==> config.mk <==
export PLATFORM = ihp-sg13g2
export DESIGN_NAME = vga_capture_rx_flat
export DESIGN_NICKNAME = d
export VERILOG_FILES = /design/src/rtl/vga_pkg.sv /design/src/rtl/vga_capture_rx_if.sv /design/src/rtl/vga_sync_edge.sv /design/src/rtl/vga_capture_rx.sv /design/src/flat_wrapper.sv
export SDC_FILE = /design/constraint.sdc
export NUM_CORES = 1
export LEC_CHECK = 0
export BUFFER_PORTS_ARGS = -buffer_cell sg13g2_buf_2
export CORE_MARGIN = 20
export CORE_UTILIZATION = 57
export CTS_BUF_LIST = sg13g2_buf_16
export DETAILED_ROUTE_END_ITERATION = 16
export GPL_ROUTABILITY_DRIVEN = 0
export PLACE_DENSITY = 0.81
export SETUP_SLACK_MARGIN = 0.5
export SKIP_CTS_REPAIR_TIMING = 1
export SYNTH_ARGS = -nofsm -noshare
export SYNTH_HDL_FRONTEND = slang
export SYNTH_SLANG_ARGS = --single-unit
==> constraint.sdc <==
create_clock -name i_clk -period 2 [get_ports i_clk]
set_input_delay 0.1 -clock i_clk [delete_from_list [all_inputs] [get_ports i_clk]]
set_output_delay 0.1 -clock i_clk [all_outputs]
set_load 0.01 [all_outputs]
==> src/rtl/vga_pkg.sv <==
// Shared VGA timing constants, widths and capture FSM types.
// The generator and the capture receiver both import this package.
package vga_pkg;
  localparam int H_ACTIVE = 640;
  localparam int H_TOTAL  = 800;
  localparam int V_ACTIVE = 480;
  localparam int V_TOTAL  = 525;

  localparam int CH_W    = 4;
  localparam int RGB_W   = 3 * CH_W;
  localparam int COORD_W = 11;
  localparam int SUM_W   = 16;
  localparam int MATCH_W = 4;

  localparam logic [COORD_W-1:0] COORD_MAX = '1;

  typedef enum logic [1:0] {SEARCH, MEASURE, LOCKED} state_t;

  typedef struct packed {
    state_t             state;
    logic [MATCH_W-1:0] match_cnt;
    logic               hs_assert;
    logic               hs_deassert;
    logic               vs_deassert;
  } dbg_t;

  // Counters stick at their maximum instead of wrapping.
  function automatic logic [COORD_W-1:0] sat_inc(input logic [COORD_W-1:0] v);
    return (v == COORD_MAX) ? v : v + 1'b1;
  endfunction
endpackage

==> src/rtl/vga_capture_rx_if.sv <==
// Video bus from the pattern generator to the capture receiver.
// There is no handshake: every signal is sampled on each pixel clock, and r/g/b carry meaning only while de is high.
interface vga_capture_rx_if;
  import vga_pkg::*;
  logic [CH_W-1:0] r;
  logic [CH_W-1:0] g;
  logic [CH_W-1:0] b;
  logic            hsync;
  logic            vsync;
  logic            de;

  modport master (output r, g, b, hsync, vsync, de);
  modport slave  (input  r, g, b, hsync, vsync, de);
endinterface

==> src/rtl/vga_sync_edge.sv <==
// Polarity-normalising edge detector that produces single-cycle pulses on the assert and deassert edges.
// The history register resets to "deasserted", so a level that is already active when reset releases reports an assert edge.
module vga_sync_edge #(
  parameter bit ACT_LOW = 1'b0
) (
  input  logic i_clk,
  input  logic i_rst_n,
  input  logic i_sig,
  output logic o_assert,
  output logic o_deassert
);
  logic w_lvl;
  logic r_prev;

  assign w_lvl = i_sig ^ ACT_LOW;

  always_ff @(posedge i_clk) begin
    if (!i_rst_n) r_prev <= 1'b0;
    else          r_prev <= w_lvl;
  end

  assign o_assert   =  w_lvl & ~r_prev;
  assign o_deassert = ~w_lvl &  r_prev;
endmodule

==> src/rtl/vga_capture_rx.sv <==
// Loopback capture for the VGA output: recovers pixel coordinates, measures the active area,
// accumulates a per-frame checksum and tracks timing lock.
module vga_capture_rx #(
  parameter int H_ACTIVE     = vga_pkg::H_ACTIVE,
  parameter int V_ACTIVE     = vga_pkg::V_ACTIVE,
  parameter bit SYNC_ACT_LOW = 1'b1,
  parameter int LOCK_FRAMES  = 2
) (
  input  logic                         i_clk,
  input  logic                         i_rst_n,
  vga_capture_rx_if.slave              vid,
  output logic [vga_pkg::COORD_W-1:0]  o_pix_x,
  output logic [vga_pkg::COORD_W-1:0]  o_pix_y,
  output logic [vga_pkg::RGB_W-1:0]    o_pix_rgb,
  output logic                         o_pix_valid,
  output logic                         o_frame_done,
  output logic [vga_pkg::SUM_W-1:0]    o_frame_sum,
  output logic [vga_pkg::COORD_W-1:0]  o_meas_w,
  output logic [vga_pkg::COORD_W-1:0]  o_meas_h,
  output logic                         o_locked,
  output logic                         o_timing_err,
  output vga_pkg::dbg_t                o_dbg
);
  import vga_pkg::*;

  localparam logic SYNC_IDLE = SYNC_ACT_LOW;

  logic [RGB_W-1:0]   r_rgb;
  logic               r_de, r_hs, r_vs;
  logic [COORD_W-1:0] r_x, r_y, r_last_w;
  logic [SUM_W-1:0]   r_sum;
  logic               r_frame_bad;
  logic [MATCH_W-1:0] r_match, w_match_d;
  state_t             r_state, w_state_d;

  logic               w_vs_edge, w_vs_fall, w_hs_rise, w_hs_fall, w_de_rise, w_de_fall;
  logic [COORD_W-1:0] w_x_nxt, w_y_upd, w_w_upd;
  logic [COORD_W:0]   w_len;
  logic [SUM_W-1:0]   w_sum_upd;
  logic               w_x_sat, w_bad_upd, w_good, w_fd, w_te;

  // Stage 1 registers the inputs. The syncs reset to their idle level so that reset itself does not create a spurious frame edge.
  always_ff @(posedge i_clk) begin
    if (!i_rst_n) begin
      r_rgb <= '0;
      r_de  <= 1'b0;
      r_hs  <= SYNC_IDLE;
      r_vs  <= SYNC_IDLE;
    end else begin
      r_rgb <= {vid.r, vid.g, vid.b};
      r_de  <= vid.de;
      r_hs  <= vid.hsync;
      r_vs  <= vid.vsync;
    end
  end

  vga_sync_edge #(.ACT_LOW(SYNC_ACT_LOW)) u_vs_edge (
    .i_clk(i_clk), .i_rst_n(i_rst_n), .i_sig(r_vs), .o_assert(w_vs_edge), .o_deassert(w_vs_fall));
  vga_sync_edge #(.ACT_LOW(SYNC_ACT_LOW)) u_hs_edge (
    .i_clk(i_clk), .i_rst_n(i_rst_n), .i_sig(r_hs), .o_assert(w_hs_rise), .o_deassert(w_hs_fall));
  vga_sync_edge #(.ACT_LOW(1'b0)) u_de_edge (
    .i_clk(i_clk), .i_rst_n(i_rst_n), .i_sig(r_de), .o_assert(w_de_rise), .o_deassert(w_de_fall));

  // While de is low, x holds the last pixel index, so the line length at the falling edge is x+1.
  assign w_x_nxt   = !r_de ? r_x : (w_de_rise ? '0 : sat_inc(r_x));
  assign w_x_sat   = r_de & ~w_de_rise & (r_x == COORD_MAX);
  assign w_len     = {1'b0, r_x} + 1'b1;
  assign w_y_upd   = w_de_fall ? sat_inc(r_y) : r_y;
  assign w_w_upd   = !w_de_fall ? r_last_w : (w_len[COORD_W] ? COORD_MAX : w_len[COORD_W-1:0]);
  assign w_sum_upd = r_sum + (r_de ? SUM_W'(r_rgb) : '0);
  assign w_bad_upd = r_frame_bad | w_x_sat | (w_vs_edge & r_de)
                   | (w_de_fall & (w_len != (COORD_W+1)'(H_ACTIVE)));
  assign w_good    = ~w_bad_upd & (w_y_upd == COORD_W'(V_ACTIVE));

  always_comb begin
    w_state_d = r_state;
    w_match_d = r_match;
    w_fd      = 1'b0;
    w_te      = 1'b0;
    if (w_vs_edge) begin
      case (r_state)
        SEARCH: begin
          w_state_d = MEASURE;
          w_match_d = '0;
        end
        MEASURE: begin
          w_fd = 1'b1;
          if (w_good) begin
            w_match_d = r_match + 1'b1;
            if (w_match_d == MATCH_W'(LOCK_FRAMES)) w_state_d = LOCKED;
          end else begin
            w_match_d = '0;
          end
        end
        LOCKED: begin
          w_fd = 1'b1;
          if (!w_good) begin
            w_state_d = SEARCH;
            w_match_d = '0;
            w_te      = 1'b1;
          end
        end
        default: w_state_d = SEARCH;
      endcase
    end
  end

  always_ff @(posedge i_clk) begin
    if (!i_rst_n) begin
      r_state <= SEARCH;
      r_match <= '0;
    end else begin
      r_state <= w_state_d;
      r_match <= w_match_d;
    end
  end

  always_ff @(posedge i_clk) begin
    if (!i_rst_n) begin
      r_x          <= '0;
      r_y          <= '0;
      r_last_w     <= '0;
      r_sum        <= '0;
      r_frame_bad  <= 1'b0;
      o_pix_x      <= '0;
      o_pix_y      <= '0;
      o_pix_rgb    <= '0;
      o_pix_valid  <= 1'b0;
      o_frame_done <= 1'b0;
      o_frame_sum  <= '0;
      o_meas_w     <= '0;
      o_meas_h     <= '0;
      o_locked     <= 1'b0;
      o_timing_err <= 1'b0;
    end else begin
      r_x          <= w_x_nxt;
      r_last_w     <= w_w_upd;
      r_y          <= w_vs_edge ? '0   : w_y_upd;
      r_sum        <= w_vs_edge ? '0   : w_sum_upd;
      r_frame_bad  <= w_vs_edge ? 1'b0 : w_bad_upd;
      o_pix_x      <= w_x_nxt;
      o_pix_y      <= r_y;
      o_pix_rgb    <= r_rgb;
      o_pix_valid  <= r_de;
      o_frame_done <= w_fd;
      o_timing_err <= w_te;
      o_locked     <= (w_state_d == LOCKED);
      if (w_fd) begin
        o_meas_w    <= w_w_upd;
        o_meas_h    <= w_y_upd;
        o_frame_sum <= w_sum_upd;
      end
    end
  end

  always_comb begin
    o_dbg             = '0;
    o_dbg.state       = r_state;
    o_dbg.match_cnt   = r_match;
    o_dbg.hs_assert   = w_hs_rise;
    o_dbg.hs_deassert = w_hs_fall;
    o_dbg.vs_deassert = w_vs_fall;
  end
endmodule

==> src/flat_wrapper.sv <==
// flat-port wrapper written by rule: the top's interface ports become plain ports
module vga_capture_rx_flat import vga_pkg::*;
#(
  parameter int H_ACTIVE     = vga_pkg::H_ACTIVE,
  parameter int V_ACTIVE     = vga_pkg::V_ACTIVE,
  parameter bit SYNC_ACT_LOW = 1'b1,
  parameter int LOCK_FRAMES  = 2
)
  (i_clk, i_rst_n, o_pix_x, o_pix_y, o_pix_rgb, o_pix_valid, o_frame_done, o_frame_sum, o_meas_w, o_meas_h, o_locked, o_timing_err, o_dbg, vid_r, vid_g, vid_b, vid_hsync, vid_vsync, vid_de);
  vga_capture_rx_if vid_i ();
  input  logic i_clk;
  input  logic i_rst_n;
  output logic [vga_pkg::COORD_W-1:0] o_pix_x;
  output logic [vga_pkg::COORD_W-1:0] o_pix_y;
  output logic [vga_pkg::RGB_W-1:0] o_pix_rgb;
  output logic o_pix_valid;
  output logic o_frame_done;
  output logic [vga_pkg::SUM_W-1:0] o_frame_sum;
  output logic [vga_pkg::COORD_W-1:0] o_meas_w;
  output logic [vga_pkg::COORD_W-1:0] o_meas_h;
  output logic o_locked;
  output logic o_timing_err;
  output vga_pkg::dbg_t o_dbg;
  input wire logic [$bits(vid_i.r)-1:0] vid_r;
  input wire logic [$bits(vid_i.g)-1:0] vid_g;
  input wire logic [$bits(vid_i.b)-1:0] vid_b;
  input wire logic [$bits(vid_i.hsync)-1:0] vid_hsync;
  input wire logic [$bits(vid_i.vsync)-1:0] vid_vsync;
  input wire logic [$bits(vid_i.de)-1:0] vid_de;
  assign vid_i.r = vid_r;
  assign vid_i.g = vid_g;
  assign vid_i.b = vid_b;
  assign vid_i.hsync = vid_hsync;
  assign vid_i.vsync = vid_vsync;
  assign vid_i.de = vid_de;
  vga_capture_rx #(.H_ACTIVE(H_ACTIVE), .V_ACTIVE(V_ACTIVE), .SYNC_ACT_LOW(SYNC_ACT_LOW), .LOCK_FRAMES(LOCK_FRAMES)) u_core (.i_clk(i_clk), .i_rst_n(i_rst_n), .vid(vid_i), .o_pix_x(o_pix_x), .o_pix_y(o_pix_y), .o_pix_rgb(o_pix_rgb), .o_pix_valid(o_pix_valid), .o_frame_done(o_frame_done), .o_frame_sum(o_frame_sum), .o_meas_w(o_meas_w), .o_meas_h(o_meas_h), .o_locked(o_locked), .o_timing_err(o_timing_err), .o_dbg(o_dbg));
endmodule
==> metrics.yaml, run 1 <==
outcome:
  outcome: "finished, violations left"
  violations: "fanout limit"
synthesis:
  ys_types: 36
  synth_ff_type: "dfrbpq_1"
  synthXorXnorAreaFrac_pct: 4.169
  syn_area_mm2: 0.01219
  seq_area_frac_synth_pct: 55.47
  synth_comb_area_leader: "simple AND/OR/NAND/NOR gates"
  ys_warn_count: 1
  synth.area.mux_share_pct: 0.5955
  synth_compound_area_share_pct: 11.39
  syn_avg_cell_area_um2: 16.76
  netlist_instances: 727
  yosys.area_share.simple_pct: 22.85
  synth-seq-cells: 138
sta:
  fin_skew_ns: 0.006870
  slew_viol_final: 0
  max_freq_mhz: 507.9
  whs_ns: 0.1504
  tightest_slew_ns: 0.3061
  setup_violations: 0
  drv_fanout: 1
  fin_crit_ns: 1.969
  hold_violations: 0
  setup_tns_ns: 0
  rsz0062_at_grt: "yes"
  slew_headroom_pct: 87.79
  fin_crit_sh_pct: 98.45
grt:
  grt-busiest-layer: "Metal2"
  overflow: 0
  grt_pass1_vias: 5764
  grt_start_max_net_pins: 17
  metal4_usage_pct: 0.03918
  use_metal2_pct: 28.04
  grt_pass1_wl_mm: 39.66
  metal3_usage_pct: 13.96
  grt_usage_pct: 10.10
  antenna_found_initial: 0
critical_path:
  startpoint_type: "flip-flop"
  cp_data_arrival_time_ns: 2.12
  r2r_slack_ns: 0.03
  critPathRequiredTime_ns: 2.15
  end_kind: "flip-flop"
  reg2reg_depth: 10
  worstSetupPathType: "reg -> reg"
  path_max_fanout: 4
  rr_endpoint: "u_core.r_match[1]"
  cp-startpoint: "u_core.o_pix_x[3]"
  r2r-start: "u_core.o_pix_x[3]"
layout:
  antenna_cells: 0
  multi_input_area_mm2: 0.004886
  fillers: 641
  final_common_cell: "tiehi"
  syn2layout_area_growth_pct: 40.79
  fin_nets: 1107
  drive_above_1_share_pct: 20.02
  layout_common_cells: "138 x tiehi, 125 x dfrbpq_1, 112 x buf_2"
  regArea_mm2: 0.006784
detailed_routing:
  post_drt_wl_per_cell_um: 27.28
  num_vias: 6598
  antenna_left: 0
  drtIter0Drc: 533
  via_per_inst: 6.004
  drc: 0
  wl_mm: 29.99
  dr.pass1.iters: 5
floorplan:
  die_y_um: 186.2
  core_mm2: 0.02041
  pin_count: 102
  die_area_mm2: 0.03468
  die_w_um: 186.2
  start_util_pct: 59.72
  core.rowCount: 37
  tapCellCount: 0
placement:
  portBuffers: 101
  post-dp-hpwl_mm: 17.66
cts:
  cts.sinks: 138
  path_clk_slew_ns: 0.02
  cts_buffers: 49
  clock_latency_ns: 0.29
  cts_max_level: 5
  cts-root-buf: "buf_16"
  tritoncts: "built"
  clk_path_buf_depth: 3
worst_hold_path:
  hp-class: "in -> reg"
  holdPathEnd: "u_core.o_frame_sum[12]"
  min_from: "i_rst_n"
  holdPathStages: 4
power:
  ir_drop_uv: 7687
  power_leakage_nw: 366.3
  p_per_area_mw_per_mm2: 519.3
flow_run:
  max_cap_violations: 0
-- Yosys cell counts, types with 7 or more instances --
cell type / number / area share, %
a21o_1: 11 / 1.1
nand2_1: 67 / 4.0
nand3_1: 19 / 1.4
nor2_1: 107 / 6.4
buf_1: 41 / 2.4
a22oi_1: 14 / 1.2
xor2_1: 10 / 1.2
nand3b_1: 7 / 0.73
and2_1: 52 / 3.9
inv_1: 26 / 1.2
o21ai_1: 42 / 3.1
a21oi_1: 66 / 4.9
nor3_1: 17 / 1.3
nand4_1: 8 / 0.71
nand2b_1: 10 / 0.74
dfrbpq_1: 138 / 55
xnor2_1: 25 / 3.0
nor2b_1: 13 / 0.97
-- stage by stage --
stage                     power, W  area (um^2)  cells  utilization, %  setup WS, ns
after CTS                 0.008840        16240   1020           79.60        0.1148
after floorplan           0.003994        13250    864               -        0.2950
after detailed placement  0.004061        13960    960           68.41        0.1354
final                     0.008911        17160   1099           84.08       0.03105
after global placement    0.004054        13960    960           68.41        0.2013
after global routing      0.009091        17160   1099           84.08      -0.03412
-- cell type report --
cell class | count | area share [%]
Sequential cell | 138 | 39.54
Tie cell | 138 | 5.837
Inverter | 26 | 0.8248
Clock inverter | 11 | 0.3489
Multi-Input combinational cell | 506 | 28.48
Clock buffer | 49 | 12.95
Timing Repair Buffer | 231 | 12.02
-- metal layers --
layer,wire length [um],vias to the layer above
Metal3,11100,417
Metal2,16320,3044
Metal1,-,3129
Metal4,2470,8
Metal5,96,-
-- state kept, by name (all words and copies together), names as in the netlist, 4 cells and up --
register / count
u_core.o_frame_sum: 16
u_core.o_meas_h: 11
u_core.o_meas_w: 11
u_core.o_pix_rgb: 12
u_core.o_pix_x: 11
u_core.o_pix_y: 11
u_core.r_last_w: 11
u_core.r_match: 4
u_core.r_rgb: 12
u_core.r_sum: 16
u_core.r_y: 11
-- kinds of logic (layout without fill, tap and decap cells) --
logic type / count (synthesis) / after routing
DFF: 138 / 138
xor gates and xnor gates: 35 / 35
other: 1 / 138
buffers and inverters: 82 / 317
muxes: 4 / 4
AOI/OAI and AO/OA: 141 / 141
and+or+nand+nor: 326 / 326
-- worst max-delay path by stage --
stage,end,cells past startpoint,slack (ns)
final,u_core.r_match[1],10,0.03
after floorplan,u_core.r_match[3],11,0.30
after detailed placement,u_core.r_match[1],10,0.14
after global placement,u_core.r_match[1],10,0.20
after global routing,u_core.r_match[1],10,-0.03
after CTS,u_core.r_match[1],10,0.11
-- power breakdown --
part	internal, W	switching, W
Clock	0.00356	0.00126
Sequential	0.00380	0.0000292
Combinational	0.0000953	0.000164
-- worst max-delay path, stage by stage (launching register included) --
cell and delay (ns):
dfrbpq_2 0.20, and4_1 0.21, nand4_1 0.21, or4_1 0.24
a221oi_1 0.18, and4_2 0.26, nand2_2 0.07, nor3_2 0.14
buf_2 0.13, nand3b_1 0.09, a21oi_1 0.10
Note: power is estimated with default switching activity, not from simulation.
==> run 2, diff against run 1 <==
Settings changed: CORE_ASPECT_RATIO set to 2.
Clock period 2 ns to 1.9 ns, I/O delays scaled along.
==> metrics.yaml, run 2 (synthesis gave the netlist of run 1 again) <==
power:
  power_leakage_nw: 367.2  # +0.25%
  switching_share_pct: 16.06  # -0.23 points
  p_per_area_mw_per_mm2: 541.0  # +4.2%
  combPwrFrac_pct: 3.0  # about the same
  p_clk_share_pct: 53.9  # -0.2 points
  ir_drop_uv: 7071  # -8.0%
  intPower_w: 0.007853  # +5.3%
  power_switching_w: 0.001503  # +3.5%
  seqPwrFrac_pct: 43.1  # about the same
sta:
  drv_fanout: 1  # unchanged
  setup_tns_ns: -0.06925  # -0.06925 ns
  fin_crit_ns: 1.932  # -0.03734 ns
  rsz0062_at_grt: "yes"
  setup_violations: 5  # +5
  hold_violations: 0  # unchanged
  fin_skew_ns: 0.005131  # -0.001739 ns
  max_freq_mhz: 517.7  # +1.9%
  slew_headroom_pct: 89.46  # +1.7 points
  slew_viol_final: 0  # unchanged
  timing.final.ws_setup_ns: -0.03161  # -0.06266 ns
  whs_ns: 0.03198  # -0.1184 ns
  tightest_slew_ns: 0.2643  # -0.04173 ns
  fin_crit_sh_pct: 101.7  # +3.2 points
cts:
  cts_max_level: 5  # unchanged
  cts.sinks: 138  # unchanged
  cts-root-buf: "buf_16"
  tritoncts: "built"
  clock_latency_ns: 0.29  # about the same
  cts_buffers: 49  # unchanged
  clk_path_buf_depth: 3  # unchanged
  path_clk_slew_ns: 0.02  # about the same
placement:
  post-dp-hpwl_mm: 18.00  # +1.9%
  portBuffers: 101  # unchanged
layout:
  syn2layout_area_growth_pct: 41.91
  drive_above_1_share_pct: 20.56  # +0.54 points
  post-route-util_pct: 83.65  # -0.43 points
  final_common_cell: "tiehi"
  antenna_cells: 0  # unchanged
  largestRegisters: "u_core.o_frame_sum (16), u_core.r_sum (16)"
  fin_nets: 1122  # +1.4%
  layout_common_cells: "138 x tiehi, 129 x dfrbpq_1, 122 x buf_2"
detailed_routing:
  via_per_inst: 5.842  # -2.7%
  antenna_left: 0  # unchanged
  post_drt_wl_per_cell_um: 26.29  # -3.6%
  dr.pass1.iters: 5  # unchanged
  wl_mm: 29.29  # -2.3%
  drtIter0Drc: 499  # -6.4%
  num_vias: 6508  # -1.4%
  drc: 0  # unchanged
grt:
  grt_pass1_vias: 5454  # -5.4%
  grt_start_max_net_pins: 17  # unchanged
  antenna_found_initial: 0  # unchanged
  overflow: 0  # unchanged
  grt_usage_pct: 9.763  # -0.34 points
  grt_pass1_wl_mm: 38.46  # -3.0%
critical_path:
  path_cells: "and4_1 > nand4_1 > or4_1 > a221oi_1 > and4_1 > nand2_2 > nor3_2 > nand2_1 > a21oi_1"
  worstSetupPathType: "reg -> reg"
  startpoint_type: "flip-flop"
  critPathRequiredTime_ns: 2.04  # -0.11 ns
  critPathMaxStageDelay_ns: 0.26  # about the same
  crit_slowest_cell: "and4_1"
  end_kind: "flip-flop"
  path_max_fanout: 5  # +1
  cp_data_arrival_time_ns: 2.07  # -0.05 ns
  reg2reg_depth: 9  # -1
  cpMostUsedCell: "and4_1"
outcome:
  outcome: "finished, violations left"
  violations: "fanout limit, setup timing"
flow_run:
  max_cap_violations: 0  # unchanged
worst_hold_path:
  hp-class: "in -> reg"
  holdPathStages: 3  # -1
floorplan:
  die_area_mm2: 0.03539  # +2.0%
  start_util_pct: 58.95  # -0.77 points
  tapCellCount: 0  # unchanged
  die_y_um: 246.8  # +33%
  die_w_um: 143.4  # -23%
  pin_count: 102  # unchanged
  core.rowCount: 53  # +43%
  core_mm2: 0.02068  # +1.3%
run 2: worst paths after layout:
check | slack, ns | endpoint | from
max | -0.03 | u_core.o_locked | u_core.o_pix_x[3]
min | 0.03 | u_core.o_frame_sum[7] | i_rst_n
max reg2reg | -0.03 | u_core.o_locked | u_core.o_pix_x[3]
min reg2reg | 0.26 | u_core.u_hs_edge.r_prev | u_core.r_hs
run 2: routing by layer:
metal   wire length, um  global-route usage [%]  vias to the layer above
Metal5               23                       0                        -
Metal4             2580                  0.1904                       10
Metal3            10290                   12.60                      425
Metal2            16390                   27.73                     2919
Metal1                -                       -                     3154
run 2: layout make-up:
| cell class | count | area, um^2 |
|---|---|---|
| Fill cell | 707 | 3380 |
| Clock inverter | 11 | 59.88 |
| Sequential cell | 138 | 6777 |
| Clock buffer | 49 | 2223 |
| Timing Repair Buffer | 246 | 2188 |
| Inverter | 26 | 141.5 |
| Tie cell | 138 | 1002 |
| Multi-Input combinational cell | 506 | 4904 |
run 2: power by group through the flow:
stage | sequential, W | clock (W) | combinational [W]
floorplan | 0.00405 | 0 | 0.000155
global placement | 0.00405 | 0 | 0.000223
detailed placement | 0.00406 | 0 | 0.000226
CTS | 0.00403 | 0.00504 | 0.000230
global route | 0.00404 | 0.00521 | 0.000306
finish | 0.00403 | 0.00505 | 0.000278
run 2: worst max-delay path, delay by kind of cell (launching register included):
family           cells  cell delay [ns]
flip-flops           1             0.20
AND/OR/NAND/NOR      7             1.25
AO/OA/AOI/OAI        2             0.35
run 2: per-stage QoR:
stage          total power, W  cell area (um^2)  std cells  setup slack [ns]
2_1_floorplan        0.004204             13250        864            0.1950
3_3_place_gp         0.004277             14070        973           0.08624
3_5_place_dp         0.004282             14070        973           0.05887
4_1_cts              0.009298             16350       1033          -0.02486
5_1_grt              0.009553             17290       1114           -0.1135
6_report             0.009356             17290       1114          -0.03161
==> run 3, diff against run 2 <==
Settings changed: RECOVER_POWER set to 100.
==> metrics.yaml, run 3 (synthesis gave the netlist of run 1 again) <==
placement:
  dp_slack_ns: 0.05887  # unchanged
  post-dp-hpwl_mm: 18.00  # unchanged
  portBuffers: 101  # unchanged
cts:
  cts-root-buf: "buf_16"
  clock_latency_ns: 0.29  # about the same
  cts.sinks: 138  # unchanged
  cts_buffers: 49  # unchanged
  tritoncts: "built"
  path_clk_slew_ns: 0.02  # about the same
  cts_max_level: 5  # unchanged
  clk_path_buf_depth: 3  # unchanged
critical_path:
  cp_top_family: "buffers and inverters"
  critPathRequiredTime_ns: 2.06  # +0.02 ns
  crit_slowest_cell: "dfrbpq_2"
  critPathMaxStageDelay_ns: 0.20  # -0.06 ns
  worstSetupPathType: "reg -> reg"
  path_cells: "and4_1 > nand4_1 > buf_1 > buf_1 > buf_1 > buf_1 > buf_1 > buf_1 > buf_1 > buf_1 > buf_1 > buf_1 > buf_1 > buf_1 > buf_1 > buf_1 > a21o_1 > a22oi_1 > nor2_1"
  startpoint_type: "flip-flop"
  end_kind: "flip-flop"
  cp_num_buf_inv: 14  # +14
  path_max_fanout: 5  # unchanged
  cp_data_arrival_time_ns: 2.08  # about the same
  cpMostUsedCell: "buf_1"
outcome:
  violations: "fanout limit, setup timing"
  outcome: "finished, violations left"
grt:
  grt_usage_pct: 9.763  # unchanged
  antenna_found_initial: 0  # unchanged
  grt_pass1_wl_mm: 38.46  # unchanged
  overflow: 0  # unchanged
  grt_pass1_vias: 5454  # unchanged
  grt_start_max_net_pins: 17  # unchanged
layout:
  fin_nets: 1122  # unchanged
  drive_above_1_share_pct: 13.29  # -7.3 points
  largestRegisters: "u_core.o_frame_sum (16), u_core.r_sum (16)"
  antenna_cells: 0  # unchanged
  syn2layout_area_growth_pct: 40.70
  layout_common_cells: "185 x buf_1, 138 x tiehi, 129 x dfrbpq_1"
  final_common_cell: "buf_1"
sta:
  hold_violations: 0  # unchanged
  timing.final.ws_setup_ns: -0.02097  # +0.01064 ns
  max_freq_mhz: 520.6  # +0.55%
  drv_fanout: 1  # unchanged
  fin_crit_sh_pct: 101.1  # -0.56 points
  fin_skew_ns: 0.005842  # +0.0007108 ns
  slew_headroom_pct: 89.27  # -0.19 points
  fin_crit_ns: 1.921  # -0.01064 ns
  slew_viol_final: 0  # unchanged
  tightest_slew_ns: 0.2690  # +0.004702 ns
  setup_violations: 5  # unchanged
  whs_ns: 0.07222  # +0.04024 ns
  rsz0062_at_grt: "yes"
floorplan:
  core.rowCount: 53  # unchanged
  die_y_um: 246.8  # unchanged
  core_mm2: 0.02068  # unchanged
  start_util_pct: 58.95  # unchanged
  tapCellCount: 0  # unchanged
  die_area_mm2: 0.03539  # unchanged
  die_w_um: 143.4  # unchanged
  pin_count: 102  # unchanged
power:
  power_leakage_nw: 367.6  # +0.12%
  seqPwrFrac_pct: 43.1  # about the same
  ir_drop_uv: 10530  # +49%
  intPower_w: 0.007848  # about the same
  switching_share_pct: 16.04  # -0.023 points
  p_clk_share_pct: 53.9  # about the same
  p_per_area_mw_per_mm2: 545.1  # +0.77%
  power_switching_w: 0.001499  # -0.24%
  combPwrFrac_pct: 2.9  # about the same
detailed_routing:
  post_drt_wl_per_cell_um: 26.26  # about the same
  antenna_left: 0  # unchanged
  drtIter0Drc: 494  # -1.0%
  via_per_inst: 5.833  # -0.15%
  num_vias: 6498  # -0.15%
  drc: 0  # unchanged
  routed.top_layer: "Metal4"
  wl_metal4_mm: 2.619  # +1.5%
  metal2Wirelength_mm: 16.34  # -0.27%
  dr.pass1.iters: 4  # -1
  wl_mm: 29.26  # about the same
  route.metal3.wl_mm: 10.30  # about the same
flow_run:
  max_cap_violations: 0  # unchanged
worst_hold_path:
  hp-class: "in -> reg"
## run 3: cell types whose count changed in the layout (fill, tap and decap cells not counted)
cell   change
buf_2     -81
buf_1     +81
## run 3: worst paths after layout
kind | startpoint | to | slack [ns] | cells past startpoint
max reg2reg | u_core.o_pix_x[3] | u_core.o_pix_x[7] | -0.02 | 19
min reg2reg | u_core.r_hs | u_core.u_hs_edge.r_prev | 0.26 | 1
max | u_core.o_pix_x[3] | u_core.o_pix_x[7] | -0.02 | 19
min | i_rst_n | u_core.o_frame_sum[7] | 0.07 | 3
## run 3: metal layers
metal / global-route usage, % / up-vias
Metal5: 0 / -
Metal4: 0.1904 / 0
Metal3: 12.60 / 435
Metal2: 27.73 / 2915
Metal1: - / 3148
## run 3: per-stage QoR
step	std cells	TNS (ns)	util, %	power, W	instance area (um^2)
final	1114	-0.07138	82.94	0.009348	17150
after global routing	1114	-0.6469	82.94	0.009548	17150
after CTS	1033	-0.02486	79.07	0.009298	16350
after detailed placement	973	0	68.03	0.004282	14070
after global placement	973	0	68.03	0.004277	14070
after floorplan	864	0	-	0.004204	13250
## run 3: tightest hold or removal path: stages
cell and delay (ns):
buf_1 0.12, o21ai_1 0.06, a21oi_1 0.04
## run 3: layout make-up
class	count	area [um^2]
tie cells	138	1002
flip-flops and latches	138	6777
multi-input cells	506	4904
inverters	26	141.5
clock inverters	11	59.88
fillers	739	3527
clock buffers	49	2223
repair buffers	246	2041
## run 3: power by group through the flow
stage / logic (W) / registers, W / clock network [W]
finish: 0.000273 / 0.00403 / 0.00504
detailed placement: 0.000226 / 0.00406 / 0
global route: 0.000301 / 0.00404 / 0.00521
floorplan: 0.000155 / 0.00405 / 0
global placement: 0.000223 / 0.00405 / 0
CTS: 0.000230 / 0.00403 / 0.00504
